[src/rtl/hs_tx_arbiter.sv]
// hs_tx_arbiter: TX-side scheduler that shares one req/ack crossing channel
// between NUM_SRC producers. A round-robin pick captures one word, a full
// 4-phase req/ack cycle carries it across, then the channel is released.
// A missing ack is flagged (sticky) and recovered via a REQ-state timeout.
module hs_tx_arbiter #(
  parameter int NUM_SRC   = 4,
  parameter int BUS_WIDTH = 8,
  parameter int TIMEOUT   = 255
) (
  input  logic                         clk,
  input  logic                         rst,
  input  logic [NUM_SRC-1:0]           src_valid,
  input  logic [NUM_SRC*BUS_WIDTH-1:0] src_data,
  output logic [NUM_SRC-1:0]           src_ready,
  output logic                         req,
  output logic [BUS_WIDTH-1:0]         tx_data,
  input  logic                         ack_sync,
  output logic [$clog2(NUM_SRC)-1:0]   grant_id,
  output logic                         busy,
  output logic                         timeout_err,
  input  logic                         err_clr
);

  localparam int GW = $clog2(NUM_SRC);
  // The REQ counter only has to reach TIMEOUT-1.
  localparam int CW = (TIMEOUT > 1) ? $clog2(TIMEOUT) : 1;
  localparam logic [CW-1:0] CNT_LAST = CW'((TIMEOUT > 0) ? TIMEOUT - 1 : 0);

  typedef enum logic [1:0] {
    ST_IDLE,
    ST_REQ,
    ST_RELEASE
  } state_t;

  state_t                 state_reg, state_next;
  logic                   req_reg, req_next;
  logic [BUS_WIDTH-1:0]   tx_data_reg, tx_data_next;
  logic [GW-1:0]          grant_reg, grant_next;
  logic [GW-1:0]          ptr_reg, ptr_next;
  logic [CW-1:0]          cnt_reg, cnt_next;
  logic                   err_reg, err_next;
  logic                   err_set;

  logic [BUS_WIDTH-1:0]   src_word [NUM_SRC];
  logic [GW-1:0]          cand_idx [NUM_SRC];
  logic [NUM_SRC-1:0]     cand_hit;
  logic [GW-1:0]          winner;
  logic                   accept;

  // Candidate gi is the source gi positions after the round-robin pointer,
  // so candidate 0 is the highest-priority slot this round.
  for (genvar gi = 0; gi < NUM_SRC; gi++) begin : g_rr
    logic [GW:0] sum;
    assign sum           = {1'b0, ptr_reg} + (GW+1)'(gi);
    assign cand_idx[gi]  = (sum >= (GW+1)'(NUM_SRC)) ? GW'(sum - (GW+1)'(NUM_SRC)) : sum[GW-1:0];
    assign cand_hit[gi]  = src_valid[cand_idx[gi]];
    assign src_word[gi]  = src_data[gi*BUS_WIDTH +: BUS_WIDTH];
    assign src_ready[gi] = accept && (winner == GW'(gi));
  end

  // Pick the first valid candidate in rotated order (lowest offset wins).
  always_comb begin
    winner = '0;
    for (int k = NUM_SRC - 1; k >= 0; k--) begin
      if (cand_hit[k]) begin
        winner = cand_idx[k];
      end
    end
  end

  // A stale ack still high in IDLE blocks any new accept.
  assign accept = (state_reg == ST_IDLE) && !ack_sync && (|src_valid);

  // Next-state and next-register values for the handshake sequence.
  always_comb begin
    state_next   = state_reg;
    req_next     = req_reg;
    tx_data_next = tx_data_reg;
    grant_next   = grant_reg;
    ptr_next     = ptr_reg;
    cnt_next     = cnt_reg;
    err_set      = 1'b0;
    case (state_reg)
      ST_IDLE: begin
        if (accept) begin
          tx_data_next = src_word[winner];
          grant_next   = winner;
          ptr_next     = (winner == GW'(NUM_SRC - 1)) ? '0 : winner + GW'(1);
          req_next     = 1'b1;
          cnt_next     = '0;
          state_next   = ST_REQ;
        end
      end
      ST_REQ: begin
        if (ack_sync) begin
          req_next   = 1'b0;
          state_next = ST_RELEASE;
        end else begin
          cnt_next = cnt_reg + CW'(1);
          // Abort drops the word; the producer is not retried.
          if ((TIMEOUT != 0) && (cnt_reg == CNT_LAST)) begin
            err_set    = 1'b1;
            req_next   = 1'b0;
            state_next = ST_RELEASE;
          end
        end
      end
      ST_RELEASE: begin
        if (!ack_sync) begin
          state_next = ST_IDLE;
        end
      end
      default: begin
        req_next   = 1'b0;
        state_next = ST_IDLE;
      end
    endcase
    // Setting the flag takes priority over a simultaneous clear.
    err_next = err_set ? 1'b1 : (err_clr ? 1'b0 : err_reg);
  end

  // State and datapath registers; reset drops req immediately.
  always_ff @(posedge clk or posedge rst) begin
    if (rst) begin
      state_reg   <= ST_IDLE;
      req_reg     <= 1'b0;
      tx_data_reg <= '0;
      grant_reg   <= '0;
      ptr_reg     <= '0;
      cnt_reg     <= '0;
      err_reg     <= 1'b0;
    end else begin
      state_reg   <= state_next;
      req_reg     <= req_next;
      tx_data_reg <= tx_data_next;
      grant_reg   <= grant_next;
      ptr_reg     <= ptr_next;
      cnt_reg     <= cnt_next;
      err_reg     <= err_next;
    end
  end

  assign req         = req_reg;
  assign tx_data     = tx_data_reg;
  assign grant_id    = grant_reg;
  assign busy        = (state_reg != ST_IDLE);
  assign timeout_err = err_reg;

endmodule

[config.mk]
export PLATFORM = asap7
export DESIGN_NAME = hs_tx_arbiter
export DESIGN_NICKNAME = d
export VERILOG_FILES = /design/src/rtl/hs_tx_arbiter.sv
export SDC_FILE = /design/constraint.sdc
export NUM_CORES = 1
export LEC_CHECK = 0
export ABC_AREA = 1
export CAP_MARGIN = 20
export CORE_MARGIN = 1
export CORE_UTILIZATION = 35
export CORNER = BC
export DETAILED_ROUTE_END_ITERATION = 16
export DONT_BUFFER_PORTS = 1
export SETUP_SLACK_MARGIN = 10.0
export SLEW_MARGIN = 30
export SYNTH_ARGS = -nofsm -noshare
export SYNTH_HDL_FRONTEND = slang
export SYNTH_SLANG_ARGS = --single-unit
[constraint.sdc]
# times in ps, capacitances in fF
create_clock -name clk -period 320 [get_ports clk]
set_input_delay 64 -clock clk [delete_from_list [all_inputs] [get_ports clk]]
set_output_delay 64 -clock clk [all_outputs]
set_load 0.5 [all_outputs]
==> results of run 1 <==
[cell families after synthesis]
| family | after synthesis | synth area share |
|---|---|---|
| flip-flops | 24 | 0.2986 |
| AND/OR/NAND/NOR | 99 | 0.3091 |
| XOR/XNOR | 4 | 0.02105 |
| other | 1 | 0.001435 |
| AO/OA/AOI/OAI | 70 | 0.2555 |
| buffers and inverters | 61 | 0.1144 |
[timing repair]
item                                    in CTS  in global routing
hold buffers                                 0                  0
endpoints found under the setup margin       4                  4
setup buffers                               14                 10
resized for setup                            2                 13
pin swaps                                    6                  7
gates cloned                                 0                  1
[area by class of cell]
cell class | count | area [µm²] | share of cell area
Timing Repair Buffer | 29 | 2.799 | 0.07767
Tap cell | 68 | 1.983 | 0.05502
Sequential cell | 24 | 9.098 | 0.2524
Inverter | 54 | 2.581 | 0.07160
Tie cell | 24 | 1.050 | 0.02913
Clock buffer | 4 | 0.3937 | 0.01092
Multi-Input combinational cell | 173 | 18.14 | 0.5032
[power by group]
group / leakage (µW) / switching (µW) / internal (µW)
logic: 0.0154 / 524 / 362
clock network: 0.000283 / 34.5 / 26.9
registers: 0.00266 / 21.5 / 163
total: 0.0183 / 580 / 551
[worst paths after layout]
| path | from | endpoint | depth (start not counted) |
|---|---|---|---|
| worst max-delay path | ptr_reg[0] | src_ready[2] | 11 |
| worst min-delay path | err_clr | timeout_err | 1 |
| worst max register to register | ptr_reg[0] | tx_data[3] | 14 |
| worst min register to register | timeout_err | timeout_err | 1 |
| max in group asynchronous | rst | grant_id[1] | 1 |
| min in group asynchronous | rst | tx_data[3] | 1 |
[synthesized netlist by cell type]
| cell | n | share of area |
|---|---|---|
| XNOR2x2 | 1 | 0.0053 |
| BUFx3 | 1 | 0.0029 |
| TIEHIx1 | 1 | 0.0014 |
| AO22x1 | 1 | 0.0043 |
| OAI22x1 | 1 | 0.0048 |
| AND3x1 | 24 | 0.069 |
| NOR3x1 | 1 | 0.0053 |
| NAND2x1 | 27 | 0.078 |
| BUFx2 | 3 | 0.0072 |
| OA21x2 | 3 | 0.010 |
| NOR2x1 | 25 | 0.072 |
| INVx1 | 49 | 0.070 |
| BUFx12f | 2 | 0.017 |
| AOI211x1 | 1 | 0.0057 |
| AND2x2 | 8 | 0.023 |
| INVx5 | 1 | 0.0033 |
| DFFASRHQNx1 | 24 | 0.30 |
| AO21x1 | 15 | 0.043 |
| NAND3x1 | 1 | 0.0053 |
| XOR2x2 | 3 | 0.016 |
| INVx2 | 3 | 0.0057 |
| NOR2x2 | 3 | 0.014 |
| AOI21x1 | 13 | 0.050 |
| OAI21x1 | 36 | 0.14 |
| OR2x2 | 1 | 0.0029 |
| NAND2x2 | 7 | 0.033 |
| AND4x1 | 2 | 0.0067 |
| BUFx6f | 1 | 0.0048 |
| INVx4 | 1 | 0.0029 |
[layer usage]
metal  routed length, µm  global-route usage  part of all wire
M7                     0                   0                 0
M6                     0                   0                 0
M5                    23             0.01299             0.037
M4                    90             0.04272              0.15
M3                   277              0.1179              0.45
M2                   226              0.1325              0.37
[placed cells by master (no fill, tap or decap)]
master and count:
AO22x1 1, BUFx6f 4, INVx1 48, OAI21x1 36, AND4x1 2, TIEHIx1 24, BUFx4f 1, NOR3x1 1
BUFx3 24, NAND2x2 11, DFFASRHQNx1 24, AND2x2 8, OR2x2 1, OA21x2 3, AOI211x1 1, BUFx8 1
NAND3x1 1, XOR2x2 3, AO21x1 15, AOI21x1 13, XNOR2x2 1, INVx4 2, NAND2x1 23, INVx3 1
OAI22x1 1, INVx2 2, NOR2x2 4, BUFx2 3, AND3x1 24, NOR2x1 24, INVx6 1
[worst max-delay path: stages (launching register included)]
cell,delay (ps)
DFFASRHQNx1,50
BUFx6f,20
INVx6,10
NAND2x2,9
AOI21x1,13
INVx1,11
NAND2x1,16
AOI21x1,16
NAND2x2,14
NAND2x2,15
BUFx3,17
AND3x1,11
[metrics by stage]
step                      power [µW]  instance area [µm²]  cells  setup WS, ps  hold slack, ps
after global placement         910.1                32.89    347         11.54           39.14
after CTS                       1054                34.64    365         7.589           16.16
final                           1131                36.04    376         14.14           16.56
after floorplan                886.3                31.48    282         41.19           37.80
after global routing            1179                36.04    376         3.829           14.15
after detailed placement       912.9                32.89    347         7.514           39.09
==> reports/metrics.csv, run 1 <==
metric,value,unit
status,"complete, no violations",
synth_seq_area_share,0.2986,
synth_cell_type_count,29,
via_per_inst,5.936,
max_freq,3269,MHz
ant_nets,0,
cp-end-kind,primary output,
first_iter_violations,10,
core_area,85.26,µm²
fill_cells,435,
layout-drive-gt1-share,0.2273,
slew_headroom,0.5296,
worst_pin_slew,150.5,ps
report.final.slew_viol_count,0,
leakagePower,0.01834,µW
fin_skew,3.009,ps
grt_max_degree,25,
period_share,0.9558,
dr.pass1.iters,2,
startpoint_type,register,
cp_max_fo,7,
setup_viol,0,
initial_core_util,0.3574,
die_w,11.33,µm
io_pins,57,
clock-sinks,24,
post_drt_wl_per_cell,1.644,µm
finalWirelength,618,µm
num_rows,34,
area_delta_synth_final,18.28,%
grt_first_pass_wirelength,1023,µm
grt.total_usage,0.06227,
synth_area_per_cell,0.1177,µm²
synthCells,259,
drc,0,
synth.cell_area,30.47,µm²
finalWeightedCongestion,0.5479,
nNetsFinal,349,
clk_latency,36,ps
hpwl,485.4,µm
drv_cap,0,
min_period,305.9,ps
ys_ff_latch,24,
n_antenna_cell,0,
r2r_slack,65,ps
num_vias,2232,
io_buffers,0,
hold_viol,0,
worstPathArrival,242,ps
hold_path.class,primary input to register,
critPathKind,register to primary output,
clk_pin_slew,30,ps
htreeDepth,1,
overflow,0,
required,256,ps
ir_drop,0.006717,V
fin_util,0.4227,
yosys_warnings,1,
fin_tns_setup,0,ps
cellPowerDensity,31380,nW/µm²
die_area,128.4,µm²
clockBufferDepth,2,
rsz0062_at_grt,yes,
grt_pass1_vias,2093,
die_h,11.33,µm
root_buffer,BUFx2,
tritoncts,done,
numCtsBuffers,3,
(Power assumes the default switching activity.)
==> inputs of run 2 (changes only) <==
==> constraint.sdc (replaced) <==
# times in ps, capacitances in fF
create_clock -name clk -period 320 [get_ports clk]
set_input_delay 32 -clock clk [delete_from_list [all_inputs] [get_ports clk]]
set_output_delay 32 -clock clk [all_outputs]
set_load 0.5 [all_outputs]
==> reports/metrics.csv, run 2 (same netlist as run 1, synthesis figures left out) <==
metric,value,unit
grt_first_pass_wirelength,982,µm
initial_core_util,0.3574,
max_freq,3356,MHz
hold_viol,0,
via_per_inst,5.913,
crit_cells,11,
required,288,ps
crit_family,simple AND/OR/NAND/NOR gates,
layout-drive-gt1-share,0.1557,
n_antenna_cell,0,
fin_skew,3.505,ps
critPathKind,register to primary output,
io_buffers,0,
cp-end-kind,primary output,
placed_cells,346,
first_iter_violations,24,
leakagePower,0.01643,µW
grt_max_degree,25,
tritoncts,done,
finalWirelength,592,µm
startpoint_type,register,
htreeDepth,1,
cp_max_fo,8,
drc,0,
min_period,297.9,ps
core_area,85.26,µm²
drv_cap,0,
overflow,0,
area_delta_synth_final,11.24,%
ir_drop,0.005148,V
die_area,128.4,µm²
layout_common_cells,"INVx1 (49), OAI21x1 (36), NAND2x1 (27), NOR2x1 (25)",
hold_path.class,primary input to register,
finalWeightedCongestion,0.5464,
report.final.slew_viol_count,0,
hold_depth,3,
fin_tns_setup,0,ps
fin_cells,357,
num_rows,34,
die_w,11.33,µm
r2r.worst_path.cells,10,
rsz0062_at_grt,no,
dr.pass1.iters,2,
worstPathArrival,266,ps
worst_pin_slew,148.7,ps
grt_pass1_vias,2007,
nNetsFinal,330,
clock-sinks,24,
slowest_stage,DFFASRHQNx1,
num_vias,2111,
fill_cells,430,
fin_ws,22.06,ps
cp_slowest_stage_delay,50,ps
clk_pin_slew,30,ps
mostFrequentLayoutCell,INVx1,
die_h,11.33,µm
slew_headroom,0.5353,
root_buffer,BUFx2,
pre_cts_slack,25.24,ps
grt.total_usage,0.06044,
status,"complete, no violations",
whs,3.567,ps
clk_latency,37,ps
numCtsBuffers,3,
clockBufferDepth,2,
crit_path_frequent_cell,NAND2x2,
ant_nets,0,
setup_viol,0,
cellPowerDensity,29400,nW/µm²
crit_chain,BUFx6f > BUFx6f > NAND2x2 > NAND2x2 > NOR2x1 > NOR2x1 > AOI21x1 > NAND2x2 > NAND2x2 > NOR2x2 > AND2x2,
period_share,0.9311,
post_drt_wl_per_cell,1.658,µm
io_pins,57,
hpwl,483.9,µm
worst-path-buf-inv,2,
run 2: worst reg2reg max path: stages (launching register included):
cell,delay [ps]
DFFASRHQNx1,54
AND2x2,21
NAND2x1,10
NOR2x2,33
INVx4,38
NAND2x2,29
AND2x2,22
NAND2x1,11
OR2x2,22
AND2x2,17
NOR2x1,8
run 2: through the flow:
stage	total power [µW]	area, µm²	utilization
after CTS	1002	33.90	0.3976
after detailed placement	911.7	32.81	0.3847
after global placement	909.9	32.81	0.3847
after floorplan	886.3	31.48	-
final	996.5	33.90	0.3976
after global routing	1045	33.90	0.3976
run 2: final cells by class:
cell class	count	area, µm²	share of cell area
Tap cell	68	1.983	0.05849
Timing Repair Buffer	10	1.006	0.02968
Tie cell	24	1.050	0.03097
Inverter	54	2.522	0.07441
Sequential cell	24	9.098	0.2684
Clock buffer	4	0.3937	0.01161
Multi-Input combinational cell	173	17.85	0.5265
run 2: final timing paths:
kind / startpoint / endpoint / slack, ps
worst max-delay path: ptr_reg[0] / src_ready[1] / 22
worst min-delay path: src_data[13] / tx_data[5] / 4
worst max register to register: state_reg[1] / cnt_reg[3] / 45
worst min register to register: cnt_reg[0] / cnt_reg[0] / 44
max in group asynchronous: rst / req / 281
min in group asynchronous: rst / tx_data[4] / 17
run 2: where the power goes:
part	switching [µW]	internal [µW]
clock	34.7	26.9
sequential	22.1	163
combinational	483	267
total	540	457
run 2: routing by layer:
| layer | share of wire | global-route usage | wire length, µm | vias to the layer above |
|---|---|---|---|---|
| M1 | - | - | - | 853 |
| M2 | 0.39 | 0.1379 | 228 | 1116 |
| M3 | 0.45 | 0.1112 | 264 | 122 |
| M4 | 0.13 | 0.03630 | 78 | 20 |
| M5 | 0.035 | 0.01166 | 21 | 0 |
| M6 | 0 | 0 | 0 | 0 |
| M7 | 0 | 0 | 0 | - |
run 2: repair_timing:
| action | 4_1_cts | 5_1_grt |
|---|---|---|
| endpoints found under the setup margin | 4 | 0 |
| resized for setup | 1 | 0 |
| endpoints found under the hold margin | 2 | 0 |
| hold buffers | 3 | 0 |
| setup buffers | 4 | 0 |
==> inputs of run 3 (changes only) <==
--- a/config.mk
+++ b/config.mk
@@ -10,6 +10,7 @@
 export CORE_MARGIN = 1
 export CORE_UTILIZATION = 35
 export CORNER = BC
+export CTS_BUF_LIST = BUFx8_ASAP7_75t_R
 export DETAILED_ROUTE_END_ITERATION = 16
 export DONT_BUFFER_PORTS = 1
 export SETUP_SLACK_MARGIN = 10.0
==> reports/metrics.csv, run 3 (same netlist as run 1, synthesis figures left out) <==
metric,value,unit
status,"complete, no violations",
slew_headroom,0.5353,
finalWirelength,589,µm
grt_first_pass_wirelength,977,µm
rsz0062_at_grt,no,
mostFrequentLayoutCell,INVx1,
htreeDepth,1,
crit_end,src_ready[1],
ant_nets,0,
hpwl,483.9,µm
first_iter_violations,34,
clk_pin_slew,13,ps
max_freq,3363,MHz
startpoint_type,register,
post_drt_wl_per_cell,1.654,µm
setup_viol,0,
fin_tns_setup,0,ps
pre_cts_slack,25.24,ps
io_pins,57,
clockBufferDepth,2,
routedLengthm2,235,µm
num_rows,34,
timing.critical_path.from,ptr_reg[0],
r2r-start,state_reg[1],
overflow,0,
cellPowerDensity,30310,nW/µm²
drv_cap,0,
root_buffer,BUFx8,
grt_max_degree,25,
grt_pass1_vias,1998,
r2r_slack,47,ps
clock-sinks,24,
worstPathArrival,265,ps
n_antenna_cell,0,
min_period,297.4,ps
drc,0,
report.final.slew_viol_count,0,
die_h,11.33,µm
grt.total_usage,0.06010,
r2r_end,cnt_reg[3],
wl_m4,75,µm
worst_pin_slew,148.7,ps
numCtsBuffers,3,
wl_m3,256,µm
critPathKind,register to primary output,
whs,1.809,ps
via_per_inst,5.888,
fin_skew,1.402,ps
period_share,0.9292,
nNetsFinal,329,
hold_viol,0,
core_area,85.26,µm²
area_delta_synth_final,12.06,%
layout_common_cells,"INVx1 (49), OAI21x1 (36), NAND2x1 (27), NOR2x1 (25)",
layout-drive-gt1-share,0.1528,
num_vias,2096,
fin_ws,22.64,ps
leakagePower,0.01671,µW
io_buffers,0,
ir_drop,0.006214,V
initial_core_util,0.3574,
die_area,128.4,µm²
required,288,ps
clk_latency,35,ps
cp_max_fo,8,
dr.pass1.iters,2,
finalWeightedCongestion,0.5464,
tritoncts,done,
die_w,11.33,µm
cp-end-kind,primary output,
hold_path.class,primary input to register,
r2r.worst_path.cells,10,
run 3: changes by cell type in the layout (fill, tap and decap cells not counted):
cell   before  now
BUFx3       4    5
BUFx2       6    1
BUFx8       1    4
run 3: area by class of cell:
cell class / instances / area [µm²]
clock buffers: 4 / 0.6998
fillers: 434 / 51.12
inverters: 54 / 2.522
multi-input cells: 173 / 17.85
flip-flops and latches: 24 / 9.098
well taps: 68 / 1.983
tie cells: 24 / 1.050
repair buffers: 9 / 0.9477
run 3: how the worst min path moves through the flow:
| stage | start | endpoint | slack (ps) | cells after the start |
|---|---|---|---|---|
| global placement | err_clr | timeout_err | 27 | 1 |
| global route | err_clr | timeout_err | 0.9 | 2 |
| floorplan | err_clr | timeout_err | 27 | 1 |
| CTS | err_clr | timeout_err | 1 | 2 |
| detailed placement | err_clr | timeout_err | 27 | 1 |
| finish | err_clr | timeout_err | 2 | 2 |
run 3: power by group:
group          total, µW  internal [µW]  switching, µW
combinational        756            273            483
clock               93.4           56.6           36.7
sequential           186            164           22.1
total               1040            493            542
run 3: routing by layer:
layer,part of all wire,GRT usage,vias up
M1,-,-,851
M2,0.40,0.1394,1117
M3,0.43,0.1088,108
M4,0.13,0.03598,20
M5,0.036,0.01166,0
M6,0,0,0
M7,0,0,-
run 3: what timing repair did:
action,in CTS,in global routing
endpoints found under the setup margin,4,3
gates resized for setup,1,0
hold buffers,1,0
hold endpoints to repair,1,0
pin swaps,0,1
setup buffers,2,3
run 3: critical path, cell delays in order (launching register included):
cell         delay (ps)
DFFASRHQNx1          46
BUFx6f               21
BUFx6f               17
NAND2x2              11
NAND2x2               7
NOR2x1               12
NOR2x1               14
AOI21x1              21
NAND2x2              18
NAND2x2              24
NOR2x2               16
AND2x2               20
run 3: metrics by stage:
step / total power (µW) / util / area (µm²) / cells
after floorplan: 886.3 / - / 31.48 / 282
after global placement: 909.9 / 0.3847 / 32.81 / 346
after detailed placement: 911.7 / 0.3847 / 32.81 / 346
after CTS: 1018 / 0.3974 / 33.88 / 353
after global routing: 1084 / 0.4005 / 34.15 / 356
final: 1035 / 0.4005 / 34.15 / 356
